File: config.mk
export PLATFORM = ihp-sg13g2
export DESIGN_NAME = stage_exe_flat
export DESIGN_NICKNAME = d
export VERILOG_FILES = /design/src/rtl/stage_exe_if.sv /design/src/rtl/stage_exe.sv /design/src/flat_wrapper.sv
export SDC_FILE = /design/constraint.sdc
export NUM_CORES = 1
export LEC_CHECK = 0
export BUFFER_PORTS_ARGS = -buffer_cell sg13g2_buf_2
export CAP_MARGIN = 25
export CORE_MARGIN = 20
export CORE_UTILIZATION = 50
export DETAILED_ROUTE_END_ITERATION = 16
export PLACE_DENSITY = 0.72
export SYNTH_ARGS = -nofsm -noshare
export SYNTH_HDL_FRONTEND = slang
export SYNTH_SLANG_ARGS = --single-unit
File: constraint.sdc
create_clock -name clk -period 6.6 [get_ports clk]
set_clock_uncertainty 0.1 [all_clocks]
set_input_delay 1.98 -clock clk [delete_from_list [all_inputs] [get_ports clk]]
set_output_delay 1.98 -clock clk [all_outputs]
set_load 0.02 [all_outputs]
File: src/rtl/stage_exe_if.sv
// Decode -> execute -> stage_mem signal bundle for stage_exe.
// The slave modport is the execute stage; the master modport is its environment.
interface stage_exe_if #(
    parameter int unsigned WD_SIZE        = 32,
    parameter int unsigned INSTR_SIZE     = 32,
    parameter int unsigned INSTR_REG_SIZE = 5,
    parameter int unsigned FUNCT3_SIZE    = 3
) ();
    logic                      valid_i;
    logic [INSTR_SIZE-1:0]     pc_i;
    logic [WD_SIZE-1:0]        rs1_data_i;
    logic [WD_SIZE-1:0]        rs2_data_i;
    logic [WD_SIZE-1:0]        imm_i;
    logic [INSTR_REG_SIZE-1:0] rd_i;
    logic [3:0]                ctrl_alu_op_i;
    logic                      ctrl_alu_src_i;
    logic                      ctrl_br_i;
    logic                      ctrl_jm_i;
    logic                      ctrl_jalr_i;
    logic                      ctrl_ld_i;
    logic                      ctrl_st_i;
    logic                      ctrl_reg_write_i;
    logic                      ctrl_mul_i;
    logic [FUNCT3_SIZE-1:0]    ctrl_funct3_i;
    logic                      stall_proc_i;
    logic                      flush_i;

    logic                      mul_busy_o;
    logic [INSTR_SIZE-1:0]     pc_br_o;
    logic [WD_SIZE-1:0]        alu_result_o;
    logic [WD_SIZE-1:0]        rs2_data_o;
    logic                      alu_cmp_o;
    logic [INSTR_REG_SIZE-1:0] rd_o;
    logic [FUNCT3_SIZE-1:0]    ctrl_mem_width_o;
    logic                      ctrl_br_o;
    logic                      ctrl_jm_o;
    logic                      ctrl_ld_o;
    logic                      ctrl_st_o;
    logic                      ctrl_reg_write_o;

    modport slave (
        input  valid_i, pc_i, rs1_data_i, rs2_data_i, imm_i, rd_i, ctrl_alu_op_i,
               ctrl_alu_src_i, ctrl_br_i, ctrl_jm_i, ctrl_jalr_i, ctrl_ld_i, ctrl_st_i,
               ctrl_reg_write_i, ctrl_mul_i, ctrl_funct3_i, stall_proc_i, flush_i,
        output mul_busy_o, pc_br_o, alu_result_o, rs2_data_o, alu_cmp_o, rd_o,
               ctrl_mem_width_o, ctrl_br_o, ctrl_jm_o, ctrl_ld_o, ctrl_st_o, ctrl_reg_write_o
    );

    modport master (
        output valid_i, pc_i, rs1_data_i, rs2_data_i, imm_i, rd_i, ctrl_alu_op_i,
               ctrl_alu_src_i, ctrl_br_i, ctrl_jm_i, ctrl_jalr_i, ctrl_ld_i, ctrl_st_i,
               ctrl_reg_write_i, ctrl_mul_i, ctrl_funct3_i, stall_proc_i, flush_i,
        input  mul_busy_o, pc_br_o, alu_result_o, rs2_data_o, alu_cmp_o, rd_o,
               ctrl_mem_width_o, ctrl_br_o, ctrl_jm_o, ctrl_ld_o, ctrl_st_o, ctrl_reg_write_o
    );
endinterface

File: src/rtl/stage_exe.sv
// Execute stage: ALU, branch compare/target, EXE/MEM pipeline register.
// Define STAGE_EXE_MUL_EN to build the iterative 32-cycle shift-add multiplier.
module stage_exe #(
    parameter int unsigned WD_SIZE        = 32,
    parameter int unsigned INSTR_SIZE     = 32,
    parameter int unsigned INSTR_REG_SIZE = 5,
    parameter int unsigned FUNCT3_SIZE    = 3
) (
    input logic       clk,
    input logic       reset_n,
    stage_exe_if.slave bus
);
    localparam int unsigned ShW = $clog2(WD_SIZE);

    typedef struct packed {
        logic [INSTR_SIZE-1:0]     pc_br;
        logic [WD_SIZE-1:0]        alu_result;
        logic [WD_SIZE-1:0]        rs2_data;
        logic                      alu_cmp;
        logic [INSTR_REG_SIZE-1:0] rd;
        logic [FUNCT3_SIZE-1:0]    mem_width;
        logic                      br;
        logic                      jm;
        logic                      ld;
        logic                      st;
        logic                      reg_write;
    } exe_reg_t;

    logic [WD_SIZE-1:0] op_a, op_b, alu_res;
    logic [ShW-1:0]     shamt;
    logic               br_cmp, is_jump;
    exe_reg_t           nxt, exe_d, exe_q;

    always_comb begin
        op_a  = bus.rs1_data_i;
        op_b  = bus.ctrl_alu_src_i ? bus.imm_i : bus.rs2_data_i;
        shamt = op_b[ShW-1:0];
        case (bus.ctrl_alu_op_i)
            4'd1:    alu_res = op_a - op_b;
            4'd2:    alu_res = op_a << shamt;
            4'd3:    alu_res = WD_SIZE'($signed(op_a) < $signed(op_b));
            4'd4:    alu_res = WD_SIZE'(op_a < op_b);
            4'd5:    alu_res = op_a ^ op_b;
            4'd6:    alu_res = op_a >> shamt;
            4'd7:    alu_res = $unsigned($signed(op_a) >>> shamt);
            4'd8:    alu_res = op_a | op_b;
            4'd9:    alu_res = op_a & op_b;
            4'd10:   alu_res = op_b;
            default: alu_res = op_a + op_b;
        endcase
    end

    // Branch conditions always compare the two register operands, never the immediate.
    always_comb begin
        br_cmp = 1'b0;
        case (bus.ctrl_funct3_i)
            3'b000:  br_cmp = bus.rs1_data_i == bus.rs2_data_i;
            3'b001:  br_cmp = bus.rs1_data_i != bus.rs2_data_i;
            3'b100:  br_cmp = $signed(bus.rs1_data_i) < $signed(bus.rs2_data_i);
            3'b101:  br_cmp = $signed(bus.rs1_data_i) >= $signed(bus.rs2_data_i);
            3'b110:  br_cmp = bus.rs1_data_i < bus.rs2_data_i;
            3'b111:  br_cmp = bus.rs1_data_i >= bus.rs2_data_i;
            default: br_cmp = 1'b0;
        endcase
    end

    always_comb begin
        nxt     = '0;
        is_jump = bus.ctrl_jm_i | bus.ctrl_jalr_i;
        if (bus.valid_i) begin
            nxt.pc_br      = bus.ctrl_jalr_i
                           ? (INSTR_SIZE'(bus.rs1_data_i + bus.imm_i) & ~INSTR_SIZE'(1))
                           : bus.pc_i + INSTR_SIZE'(bus.imm_i);
            nxt.alu_result = is_jump ? WD_SIZE'(bus.pc_i + INSTR_SIZE'(4)) : alu_res;
            nxt.alu_cmp    = is_jump | (bus.ctrl_br_i & br_cmp);
            nxt.rs2_data   = bus.rs2_data_i;
            nxt.rd         = bus.ctrl_reg_write_i ? bus.rd_i : '0;
            nxt.mem_width  = bus.ctrl_funct3_i;
            nxt.br         = bus.ctrl_br_i;
            nxt.jm         = bus.ctrl_jm_i;
            nxt.ld         = bus.ctrl_ld_i;
            nxt.st         = bus.ctrl_st_i;
            nxt.reg_write  = bus.ctrl_reg_write_i;
        end
    end

`ifdef STAGE_EXE_MUL_EN
    typedef enum logic [1:0] {StIdle, StBusy, StDone} mul_state_e;

    mul_state_e         state_q, state_d;
    logic [4:0]         cnt_q, cnt_d;
    logic [WD_SIZE-1:0] mcand_q, mcand_d, mplier_q, mplier_d, prod_q, prod_d;
    exe_reg_t           held_q, held_d;
    logic               mul_start, mul_busy;

    always_comb begin
        mul_start = (state_q == StIdle) & bus.valid_i & bus.ctrl_mul_i
                  & ~bus.flush_i & ~bus.stall_proc_i;
        mul_busy  = ~bus.flush_i & (mul_start | (state_q == StBusy));
        state_d   = state_q;
        cnt_d     = cnt_q;
        mcand_d   = mcand_q;
        mplier_d  = mplier_q;
        prod_d    = prod_q;
        held_d    = held_q;
        if (bus.flush_i) begin
            state_d = StIdle;
        end else if (!bus.stall_proc_i) begin
            case (state_q)
                StIdle: begin
                    if (mul_start) begin
                        state_d  = StBusy;
                        cnt_d    = '0;
                        mcand_d  = op_a;
                        mplier_d = op_b;
                        prod_d   = '0;
                        held_d   = nxt;
                    end
                end
                StBusy: begin
                    if (mplier_q[0]) prod_d = prod_q + mcand_q;
                    mcand_d  = mcand_q << 1;
                    mplier_d = mplier_q >> 1;
                    cnt_d    = cnt_q + 5'd1;
                    if (cnt_q == 5'd31) state_d = StDone;
                end
                StDone:  state_d = StIdle;
                default: state_d = StIdle;
            endcase
        end
    end

    // DONE publishes the product with the control captured when the multiply began.
    always_comb begin
        exe_d = exe_q;
        if (bus.flush_i) begin
            exe_d = '0;
        end else if (!bus.stall_proc_i) begin
            if (state_q == StDone) begin
                exe_d            = held_q;
                exe_d.alu_result = prod_q;
            end else if (mul_busy) begin
                exe_d = '0;
            end else begin
                exe_d = nxt;
            end
        end
    end

    always_ff @(posedge clk or negedge reset_n) begin
        if (!reset_n) begin
            state_q  <= StIdle;
            cnt_q    <= '0;
            mcand_q  <= '0;
            mplier_q <= '0;
            prod_q   <= '0;
            held_q   <= '0;
        end else begin
            state_q  <= state_d;
            cnt_q    <= cnt_d;
            mcand_q  <= mcand_d;
            mplier_q <= mplier_d;
            prod_q   <= prod_d;
            held_q   <= held_d;
        end
    end

    assign bus.mul_busy_o = mul_busy;
`else
    logic unused_mul;
    assign unused_mul = bus.ctrl_mul_i;

    always_comb begin
        exe_d = exe_q;
        if (bus.flush_i)              exe_d = '0;
        else if (!bus.stall_proc_i)   exe_d = nxt;
    end

    assign bus.mul_busy_o = 1'b0;
`endif

    always_ff @(posedge clk or negedge reset_n) begin
        if (!reset_n) exe_q <= '0;
        else          exe_q <= exe_d;
    end

    assign bus.pc_br_o          = exe_q.pc_br;
    assign bus.alu_result_o     = exe_q.alu_result;
    assign bus.rs2_data_o       = exe_q.rs2_data;
    assign bus.alu_cmp_o        = exe_q.alu_cmp;
    assign bus.rd_o             = exe_q.rd;
    assign bus.ctrl_mem_width_o = exe_q.mem_width;
    assign bus.ctrl_br_o        = exe_q.br;
    assign bus.ctrl_jm_o        = exe_q.jm;
    assign bus.ctrl_ld_o        = exe_q.ld;
    assign bus.ctrl_st_o        = exe_q.st;
    assign bus.ctrl_reg_write_o = exe_q.reg_write;
endmodule

File: src/flat_wrapper.sv
// flat-port wrapper written by rule: the top's interface ports become plain ports
module stage_exe_flat 
#(
    parameter int unsigned WD_SIZE        = 32,
    parameter int unsigned INSTR_SIZE     = 32,
    parameter int unsigned INSTR_REG_SIZE = 5,
    parameter int unsigned FUNCT3_SIZE    = 3
)
  (clk, reset_n, bus_valid_i, bus_pc_i, bus_rs1_data_i, bus_rs2_data_i, bus_imm_i, bus_rd_i, bus_ctrl_alu_op_i, bus_ctrl_alu_src_i, bus_ctrl_br_i, bus_ctrl_jm_i, bus_ctrl_jalr_i, bus_ctrl_ld_i, bus_ctrl_st_i, bus_ctrl_reg_write_i, bus_ctrl_mul_i, bus_ctrl_funct3_i, bus_stall_proc_i, bus_flush_i, bus_mul_busy_o, bus_pc_br_o, bus_alu_result_o, bus_rs2_data_o, bus_alu_cmp_o, bus_rd_o, bus_ctrl_mem_width_o, bus_ctrl_br_o, bus_ctrl_jm_o, bus_ctrl_ld_o, bus_ctrl_st_o, bus_ctrl_reg_write_o);
  stage_exe_if #(.WD_SIZE(WD_SIZE), .INSTR_SIZE(INSTR_SIZE), .INSTR_REG_SIZE(INSTR_REG_SIZE), .FUNCT3_SIZE(FUNCT3_SIZE)) bus_i ();
  input logic clk;
  input logic reset_n;
  input wire logic [$bits(bus_i.valid_i)-1:0] bus_valid_i;
  input wire logic [$bits(bus_i.pc_i)-1:0] bus_pc_i;
  input wire logic [$bits(bus_i.rs1_data_i)-1:0] bus_rs1_data_i;
  input wire logic [$bits(bus_i.rs2_data_i)-1:0] bus_rs2_data_i;
  input wire logic [$bits(bus_i.imm_i)-1:0] bus_imm_i;
  input wire logic [$bits(bus_i.rd_i)-1:0] bus_rd_i;
  input wire logic [$bits(bus_i.ctrl_alu_op_i)-1:0] bus_ctrl_alu_op_i;
  input wire logic [$bits(bus_i.ctrl_alu_src_i)-1:0] bus_ctrl_alu_src_i;
  input wire logic [$bits(bus_i.ctrl_br_i)-1:0] bus_ctrl_br_i;
  input wire logic [$bits(bus_i.ctrl_jm_i)-1:0] bus_ctrl_jm_i;
  input wire logic [$bits(bus_i.ctrl_jalr_i)-1:0] bus_ctrl_jalr_i;
  input wire logic [$bits(bus_i.ctrl_ld_i)-1:0] bus_ctrl_ld_i;
  input wire logic [$bits(bus_i.ctrl_st_i)-1:0] bus_ctrl_st_i;
  input wire logic [$bits(bus_i.ctrl_reg_write_i)-1:0] bus_ctrl_reg_write_i;
  input wire logic [$bits(bus_i.ctrl_mul_i)-1:0] bus_ctrl_mul_i;
  input wire logic [$bits(bus_i.ctrl_funct3_i)-1:0] bus_ctrl_funct3_i;
  input wire logic [$bits(bus_i.stall_proc_i)-1:0] bus_stall_proc_i;
  input wire logic [$bits(bus_i.flush_i)-1:0] bus_flush_i;
  output wire logic [$bits(bus_i.mul_busy_o)-1:0] bus_mul_busy_o;
  output wire logic [$bits(bus_i.pc_br_o)-1:0] bus_pc_br_o;
  output wire logic [$bits(bus_i.alu_result_o)-1:0] bus_alu_result_o;
  output wire logic [$bits(bus_i.rs2_data_o)-1:0] bus_rs2_data_o;
  output wire logic [$bits(bus_i.alu_cmp_o)-1:0] bus_alu_cmp_o;
  output wire logic [$bits(bus_i.rd_o)-1:0] bus_rd_o;
  output wire logic [$bits(bus_i.ctrl_mem_width_o)-1:0] bus_ctrl_mem_width_o;
  output wire logic [$bits(bus_i.ctrl_br_o)-1:0] bus_ctrl_br_o;
  output wire logic [$bits(bus_i.ctrl_jm_o)-1:0] bus_ctrl_jm_o;
  output wire logic [$bits(bus_i.ctrl_ld_o)-1:0] bus_ctrl_ld_o;
  output wire logic [$bits(bus_i.ctrl_st_o)-1:0] bus_ctrl_st_o;
  output wire logic [$bits(bus_i.ctrl_reg_write_o)-1:0] bus_ctrl_reg_write_o;
  assign bus_i.valid_i = bus_valid_i;
  assign bus_i.pc_i = bus_pc_i;
  assign bus_i.rs1_data_i = bus_rs1_data_i;
  assign bus_i.rs2_data_i = bus_rs2_data_i;
  assign bus_i.imm_i = bus_imm_i;
  assign bus_i.rd_i = bus_rd_i;
  assign bus_i.ctrl_alu_op_i = bus_ctrl_alu_op_i;
  assign bus_i.ctrl_alu_src_i = bus_ctrl_alu_src_i;
  assign bus_i.ctrl_br_i = bus_ctrl_br_i;
  assign bus_i.ctrl_jm_i = bus_ctrl_jm_i;
  assign bus_i.ctrl_jalr_i = bus_ctrl_jalr_i;
  assign bus_i.ctrl_ld_i = bus_ctrl_ld_i;
  assign bus_i.ctrl_st_i = bus_ctrl_st_i;
  assign bus_i.ctrl_reg_write_i = bus_ctrl_reg_write_i;
  assign bus_i.ctrl_mul_i = bus_ctrl_mul_i;
  assign bus_i.ctrl_funct3_i = bus_ctrl_funct3_i;
  assign bus_i.stall_proc_i = bus_stall_proc_i;
  assign bus_i.flush_i = bus_flush_i;
  assign bus_mul_busy_o = bus_i.mul_busy_o;
  assign bus_pc_br_o = bus_i.pc_br_o;
  assign bus_alu_result_o = bus_i.alu_result_o;
  assign bus_rs2_data_o = bus_i.rs2_data_o;
  assign bus_alu_cmp_o = bus_i.alu_cmp_o;
  assign bus_rd_o = bus_i.rd_o;
  assign bus_ctrl_mem_width_o = bus_i.ctrl_mem_width_o;
  assign bus_ctrl_br_o = bus_i.ctrl_br_o;
  assign bus_ctrl_jm_o = bus_i.ctrl_jm_o;
  assign bus_ctrl_ld_o = bus_i.ctrl_ld_o;
  assign bus_ctrl_st_o = bus_i.ctrl_st_o;
  assign bus_ctrl_reg_write_o = bus_i.ctrl_reg_write_o;
  stage_exe #(.WD_SIZE(WD_SIZE), .INSTR_SIZE(INSTR_SIZE), .INSTR_REG_SIZE(INSTR_REG_SIZE), .FUNCT3_SIZE(FUNCT3_SIZE)) u_core (.clk(clk), .reset_n(reset_n), .bus(bus_i));
endmodule
==> run summary, run 1 <==
Traced cell by cell, the critical path runs through buf_2 > buf_1 > buf_1 > mux2_1 > buf_1 > o21ai_1 > a221oi_1 > nor2_1 > or3_1 > o21ai_1 > o21ai_1 > a221oi_1 > o21ai_1 > a21oi_2 > a21o_2 > a22oi_1 > nand3b_1 > mux2_1 > a221oi_1 > a21oi_2. Once the clock tree was built, the setup fixing pass inserted 0 buffers. The routed wire length is 93800 um, and the average footprint of a synthesized cell is 11.3 um2. Dividing the detail-routed via count by the number of cells gives 7.13. STA classifies the critical path endpoint as a flop.

Setup repair after global routing left no endpoint under its margin. The worst path in the final design needs a cycle of 5430 ps, including I/O delays and setup. The congestion estimate from routability-driven global placement came to 0.605. Family with the most delay on the worst path: compound AO/OA/AOI/OAI gates. The synthesized flop and latch total was 110; the maximum clock insertion buffer count was 2. The run gives 78500 um as the half-perimeter wire length after placement. Once detail routing completed, the nets flagged for antenna violations numbered 0. Clock latency on the worst-skew pair, taken at its later pin, is 330 ps.

TritonCTS built the clock tree. The cell count after synthesis came out at 2762. The flow ran to the end, but the final reports show violations.

Clock transition time at the flip-flop clock pins of the worst setup and hold paths: 30 ps. The critical path is of the primary input to flop type. The predominant post-synthesis flop cell was dfrbpq_1.

Relative to the synthesized area, the layout overhead comes to 6.42%. By instance count, the cell type seen most on the critical path is o21ai_1. The run gives 31300 um2 as the summed instance area of the synthesized netlist. After synthesis, flip-flops and latches occupy 17.2% of the total area. The top-area cell type share of the netlist area is 17.2%. After detailed placement, the design holds a cell count of 2935. At the placement stage, the worst setup path has a slack of 928 ps. Summed over all cells, the static leakage comes to 1.88 uW. The total number of tap cells came out at 0.

The tools report the count of cell types in the netlist as 38. The critical path contains buffers and inverters numbering 4 combined. The logs give 0 for the number of maximum-capacitance violations and 21100 for the number of vias in the routed layout.

For the final routed database, the setup TNS stands at 0 ps. VDD sags by at most 1760 uV. The maximum cell stage delay along the critical path was 300 ps; the detailed-routing iteration count for the pre-antenna-repair pass was 5.

Count of endpoints failing setup in the final report: 0. For this design, the slowest cell found on the critical path is a221oi_1. The number of CTS-inserted buffers came out at 17. Of all cell types, the one taking the most synthesized area is dfrbpq_1. Based on the critical path, the design can be clocked at up to 0.184 GHz. The logs give 1 for the Yosys warning count and 61400 um2 for the placeable core region.

The final layout contains 3107 nets. The dominant cell by count in the synthesized netlist was o21ai_1. The post-route netlist has 9.99% of its cells at a drive strength greater than 1.

When the netlist entered floorplanning its net count stood at 2915. The arrival time at the worst endpoint was 5550 ps; the vertical die dimension was 290 um. For this block, the initial DRC count from the detailed router was 2087. The commonest cells after synthesis are o21ai_1 (336), nor2_1 (329), buf_1 (262), nand2_1 (240), a21oi_1 (217).

The run gives 0 as the final-report max-slew violation count. The logs give 17 for the maximum number of pins on one net before global-route repair and 1170 ps for the minimum setup slack in the final design. The tools report the number of max-fanout violations in the final report as 1.

CTS saw 110 sinks. The worst hold path belongs to the class flop to flop. By area the synthesized netlist is led by dfrbpq_1 (17%), o21ai_1 (9.7%), nor2_1 (7.6%). The power per unit of standard cell area came out at 73.3 nW/um2.

The tools report the via count of the first global-routing pass as 19700. For this configuration, the core starts out at a cell density of 51.0%. For this run, the number of standard cells in the final layout without fillers is 2954.

Along the worst path, the maximum fanout reaches 8. The worst pin sits at a relative slew slack of 72.5%. Post-CTS repair changed the size of 0 cells.

After floorplanning, the core was divided into 65 placement rows. The critical path required time came out at 6710 ps. The tools report the global route total overflow as 0. The initial antenna violation count is 0, and the slew at the pin with the worst max-slew slack is 690 ps. The tools report the kind of start point of the critical path as a primary input. Count of filler cells inserted in the layout: 3761. The logs give 0 for the hold buffer count at cts and 0 for the final count of hold timing violations. The floorplan step defined a die boundary enclosing 84300 um2.

Detailed-route DRC error count: 0. The repair_antennas step left the layout with diodes totalling 0. Detailed-route wire length per cell: 31.8 um.

The post-route fraction of the period consumed by the critical path came out at 82.3%. The checks that failed: max-fanout violations. The H-tree generated during clock tree synthesis spans 4 levels. The width of the chip works out to 290 um.

The number of buffers added on ports works out to 261. For this design the top-level I/O count stands at 264. The buffer cell driving the clock tree root is buf_8. The tools report the combined global-route utilization of all metal layers as 14.1%. The first global-routing pass estimated 139000 um of wire.
-- layout make-up --
cell class / instances / area, um2 / area share, %
multi-input cells: 2131 / 22000 / 65.9
flip-flops and latches: 110 / 5390 / 16.2
repair buffers: 534 / 4350 / 13.0
inverters: 159 / 865 / 2.60
clock buffers: 17 / 749 / 2.25
clock inverters: 2 / 10.9 / 0.0326
tie cells: 1 / 7.26 / 0.0218
-- cell usage in the layout (no fill, tap or decap), drive strengths merged --
master  count
inv       161
or3        13
nand2b     38
nand3      67
or2        32
nor3       55
dfrbpq    110
or4         7
nand2     241
a21o       63
mux4        7
nor4       32
xor2       53
buf       551
o21ai     336
tielo       1
and4        7
mux2      113
nor2b      37
nor2      330
xnor2     155
a21oi     224
and2       55
nand3b      7
a221oi     75
and3       15
a22oi     147
nand4      22
-- registers in the layout (all words and copies together) (netlist names) --
signal,count
u_core.bus.ctrl_st_o,1
u_core.bus.ctrl_jm_o,1
u_core.bus.ctrl_ld_o,1
u_core.bus.ctrl_mem_width_o,3
u_core.bus.alu_result_o,32
u_core.bus.ctrl_reg_write_o,1
u_core.bus.ctrl_br_o,1
u_core.bus.rd_o,5
u_core.bus.pc_br_o,32
u_core.bus.rs2_data_o,32
u_core.bus.alu_cmp_o,1
-- final timing paths --
check | startpoint | endpoint | slack (ps) | depth (start not counted)
setup / recovery | bus_ctrl_alu_src_i | u_core.bus.alu_result_o[31]$_DFFE_PN0P_ | 1170 | 20
hold / removal | u_core.bus.pc_br_o[28]$_DFFE_PN0P_ | u_core.bus.pc_br_o[28]$_DFFE_PN0P_ | 180 | 2
setup reg to reg | u_core.bus.alu_result_o[24]$_DFFE_PN0P_ | u_core.bus.alu_result_o[24]$_DFFE_PN0P_ | 5500 | 6
hold reg to reg | u_core.bus.pc_br_o[28]$_DFFE_PN0P_ | u_core.bus.pc_br_o[28]$_DFFE_PN0P_ | 180 | 2
max in group asynchronous | reset_n | u_core.bus.rs2_data_o[6]$_DFFE_PN0P_ | 3570 | 5
min in group asynchronous | reset_n | u_core.bus.rs2_data_o[21]$_DFFE_PN0P_ | 1820 | 1
-- per-layer routing --
metal | wire length (um) | global-route usage (%)
Metal3 | 41500 | 22.3
Metal5 | 647 | 0.207
Metal2 | 42000 | 33.6
Metal4 | 9670 | 1.44
-- cells by family (layout without fill, tap and decap cells) --
| group | Yosys count | after routing | share of synthesized area, % |
|---|---|---|---|
| AOI/OAI and AO/OA | 845 | 845 | 27.5 |
| xor gates and xnor gates | 208 | 208 | 9.64 |
| buffers and inverters | 520 | 712 | 12.7 |
| DFF | 110 | 110 | 17.2 |
| muxes | 120 | 120 | 7.40 |
| other | 1 | 1 | 0.0232 |
| and+or+nand+nor | 958 | 958 | 25.6 |
-- power by group --
group / switching [uW] / internal (uW) / total [uW]
clock network: 209 / 366 / 576
logic: 569 / 346 / 915
registers: 10.3 / 941 / 952
total: 788 / 1650 / 2440
-- through the flow --
step           total power [uW]  hold slack, ps  instance area (um2)  utilization, %
2_1_floorplan              1630             222                31300               -
3_5_place_dp               1850             176                32600            53.0
4_1_cts                    2430             185                33300            54.3
6_report                   2440             184                33300            54.3
3_3_place_gp               1830             173                32600            53.0
5_1_grt                    2560             195                33300            54.3
-- worst reg2reg max path: cells and delay by family (launching register included) --
| kind | cells | stage delay (ps) |
|---|---|---|
| AO/OA/AOI/OAI | 4 | 460 |
| buffers and inverters | 1 | 60 |
| flip-flops | 1 | 210 |
| AND/OR/NAND/NOR | 1 | 150 |
No activity file was read; power rests on OpenSTA's default activity.
==> run 2, diff against run 1 <==
clock period = 5.3 ns   (was 6.6 ns; I/O delays follow)
==> run 2 against run 1 <==
The flow still finishes with violations (max-fanout violations); first-iteration DRC count down 3.4%; worst setup slack got worse by 670 ps; clock-buffer cell count stayed put; routed wire length grew 1.0%; critical path type unchanged; highest routed layer unchanged.
==> run summary, run 2 (synthesized netlist as in run 1, its figures left out) <==
The flow ran to the end, but the final reports show violations. Failing checks: max-fanout violations (unchanged). The deepest level of the CTS H-tree was 4 (unchanged). Kind of end point of the critical path: a flop (unchanged). The initial antenna violation count came out at 0 (unchanged). The logs give 1.89 uW (was 1.88 uW) for the static leakage power and 61400 um2 (unchanged) for the placeable core region. The count of endpoints failing setup in the final report is 0 (unchanged). The share of post-route cells with drive strength above 1 is 10.1% (was 9.99%).

Setup repair after global routing left no endpoint under its margin. The logs give 0 (unchanged) for the hold buffer count at cts and 2015 (was 2087) for the iteration-0 DRC count of the detailed router. The tools report the routed wire length as 94800 um (was 93800 um).

TritonCTS built the clock tree. Final layout net count: 3109 (was 3107). The number of placement rows is 65 (unchanged).

The accumulated negative setup slack came out at 0 ps (unchanged). The tools report the number of max-fanout violations in the final report as 1 (unchanged). The tools report the minimum setup slack in the final design as 502 ps (was 1170 ps). The detailed-routed wire length on Metal4 is 9370 um (was 9670 um), and the number of top-level design ports is 264 (unchanged). The maximum clock insertion buffer count came out at 2 (unchanged). Metal2 routed wirelength after detailed routing: 43000 um (was 42000 um).

The tools report the number of maximum-capacitance violations as 0 (unchanged). The post-route fraction of the period consumed by the critical path works out to 90.5%. The width of the chip is 290 um (unchanged). Class of the most critical setup path: primary input to flop (unchanged).

The logs give 14.2% (was 14.1%) for the combined global-route utilization of all metal layers and 79100 um (was 78500 um) for the half-perimeter wire length after placement. The vias per cell was 7.10 (was 7.13). Class of the tightest hold or removal check: flop to flop (unchanged).

The power per unit of standard cell area was 91.7 nW/um2 (was 73.3 nW/um2). The most common cell after layout, fill and taps aside was o21ai_1 (unchanged). The arrival time at the worst endpoint was 4890 ps (was 5550 ps); the number of CTS-inserted buffers was 17 (unchanged). The critical path required time was 5390 ps (was 6710 ps).

For the Metal3 layer wire length in the routed design, the log shows 42000 um (was 41500 um). The final count of hold timing violations was 0 (unchanged). Buffer cell driving the clock tree root: buf_8 (unchanged). For the effective utilization at floorplan, the log shows 51.0% (unchanged). The kind of start point of the critical path was a primary input (unchanged). The detailed-routing iteration count for the pre-antenna-repair pass is 5 (unchanged). The number of buffers added for setup after CTS was 0 (unchanged). The pre-CTS setup slack is 274 ps (was 928 ps). The run gives 140000 um (was 139000 um) as the global-route wire length before repair. The logs give 0 (unchanged) for the total inserted antenna cells and 17 (unchanged) for the maximum number of pins on one net before global-route repair. The final hold slack is 184 ps (about the same), and the clock transition time at the flip-flop clock pins of the worst setup and hold paths is 30 ps (about the same).

For the finished layout, the period the worst path requires is 4800 ps. The quantity of gates resized following cts was 0 (unchanged); the largest fanout on the critical path was 8 (unchanged). The number of buffers added on ports works out to 261 (unchanged). The detailed-route DRC error count is 0 (unchanged). The run gives 70.7% (was 72.5%) as the worst slew margin relative to its limit. The final weighted congestion of routability-driven global placement was 0.629 (was 0.605).

The overall die area was 84300 um2 (unchanged); the detailed-route wire length per cell was 32.1 um (was 31.8 um). The number of vias in the routed layout was 21000 (was 21100). Worst IR drop on VDD: 2210 uV (was 1760 uV). The vertical die dimension is 290 um (unchanged), and the slew at the pin with the worst max-slew slack is 734 ps (was 690 ps). Based on the critical path, the design can be clocked at up to 0.208 GHz. Leading cell types in the layout, fill and taps excluded: o21ai_1 (336), nor2_1 (329), buf_1 (271) (was o21ai_1 (336), nor2_1 (329), buf_1 (272)). For the clock insertion delay at the later pin of the skew report, the log shows 320 ps (was 330 ps). The remaining number of nets flagged by the antenna check after routing is 0 (unchanged). The total number of tap cells is 0 (unchanged), and the via count of the first global-routing pass is 19800 (was 19700). The signed area change from the synthesized netlist to the final layout came out at 6.48% (was 6.42%).

The logs give 110 (unchanged) for the CTS sink count and 0 (unchanged) for the global route total overflow. Final-report max-slew violation count: 0 (unchanged).
==> run 2: cell count changes in the layout (fill, tap and decap cells not counted) <==
cell and change:
buf_2 +3, buf_1 -1
==> run 2: layer usage <==
metal / vias up / GRT usage, % / share of wire, %
Metal5: - / 0.0770 / 0.42
Metal4: 51 / 1.80 / 9.9
Metal3: 1304 / 22.7 / 44
Metal2: 9747 / 33.5 / 45
Metal1: 9894 / - / -
==> run 2: where the power goes <==
| group | switching (uW) | internal (uW) |
|---|---|---|
| Clock | 275 | 455 |
| Combinational | 710 | 431 |
| Sequential | 13.0 | 1170 |
==> run 2: worst paths after layout <==
kind	from	to	slack, ps	cells past startpoint
max	bus_ctrl_alu_src_i	u_core.bus.alu_result_o[31]$_DFFE_PN0P_	500	18
min	u_core.bus.pc_br_o[28]$_DFFE_PN0P_	u_core.bus.pc_br_o[28]$_DFFE_PN0P_	180	2
max reg2reg	u_core.bus.alu_result_o[31]$_DFFE_PN0P_	u_core.bus.alu_result_o[31]$_DFFE_PN0P_	4220	4
min reg2reg	u_core.bus.pc_br_o[28]$_DFFE_PN0P_	u_core.bus.pc_br_o[28]$_DFFE_PN0P_	180	2
max in group asynchronous	reset_n	u_core.bus.alu_result_o[0]$_DFFE_PN0P_	2680	5
min in group asynchronous	reset_n	u_core.bus.ctrl_jm_o$_DFFE_PN0P_	1380	1
==> run 2: area by class of cell <==
| class | instances | area (um2) |
|---|---|---|
| Fill cell | 3721 | 28100 |
| Multi-Input combinational cell | 2131 | 22000 |
| Sequential cell | 110 | 5390 |
| Timing Repair Buffer | 536 | 4370 |
| Inverter | 159 | 865 |
| Clock buffer | 17 | 749 |
| Clock inverter | 2 | 10.9 |
| Tie cell | 1 | 7.26 |
==> run 2: stage by stage <==
stage               power, uW  instance area [um2]  std cells  util, %
CTS                      3040                33400       2956     54.3
finish                   3060                33400       2956     54.3
detailed placement       2300                32600       2937     53.1
global placement         2280                32600       2937     53.1
floorplan                2020                31300       2762        -
global route             3190                33400       2956     54.3
==> run 2: critical path, cell delays in order <==
cell and delay, ps:
buf_2 100, buf_1 110, mux2_1 260, nand2_1 200, o21ai_1 270, a21oi_2 170
a221oi_1 510, nor4_2 160, nor4_2 230, a221oi_1 200, a21oi_2 210, o21ai_1 180
a21oi_1 110, or2_1 100, o21ai_1 70, xor2_1 110, a221oi_1 220, a21oi_2 60
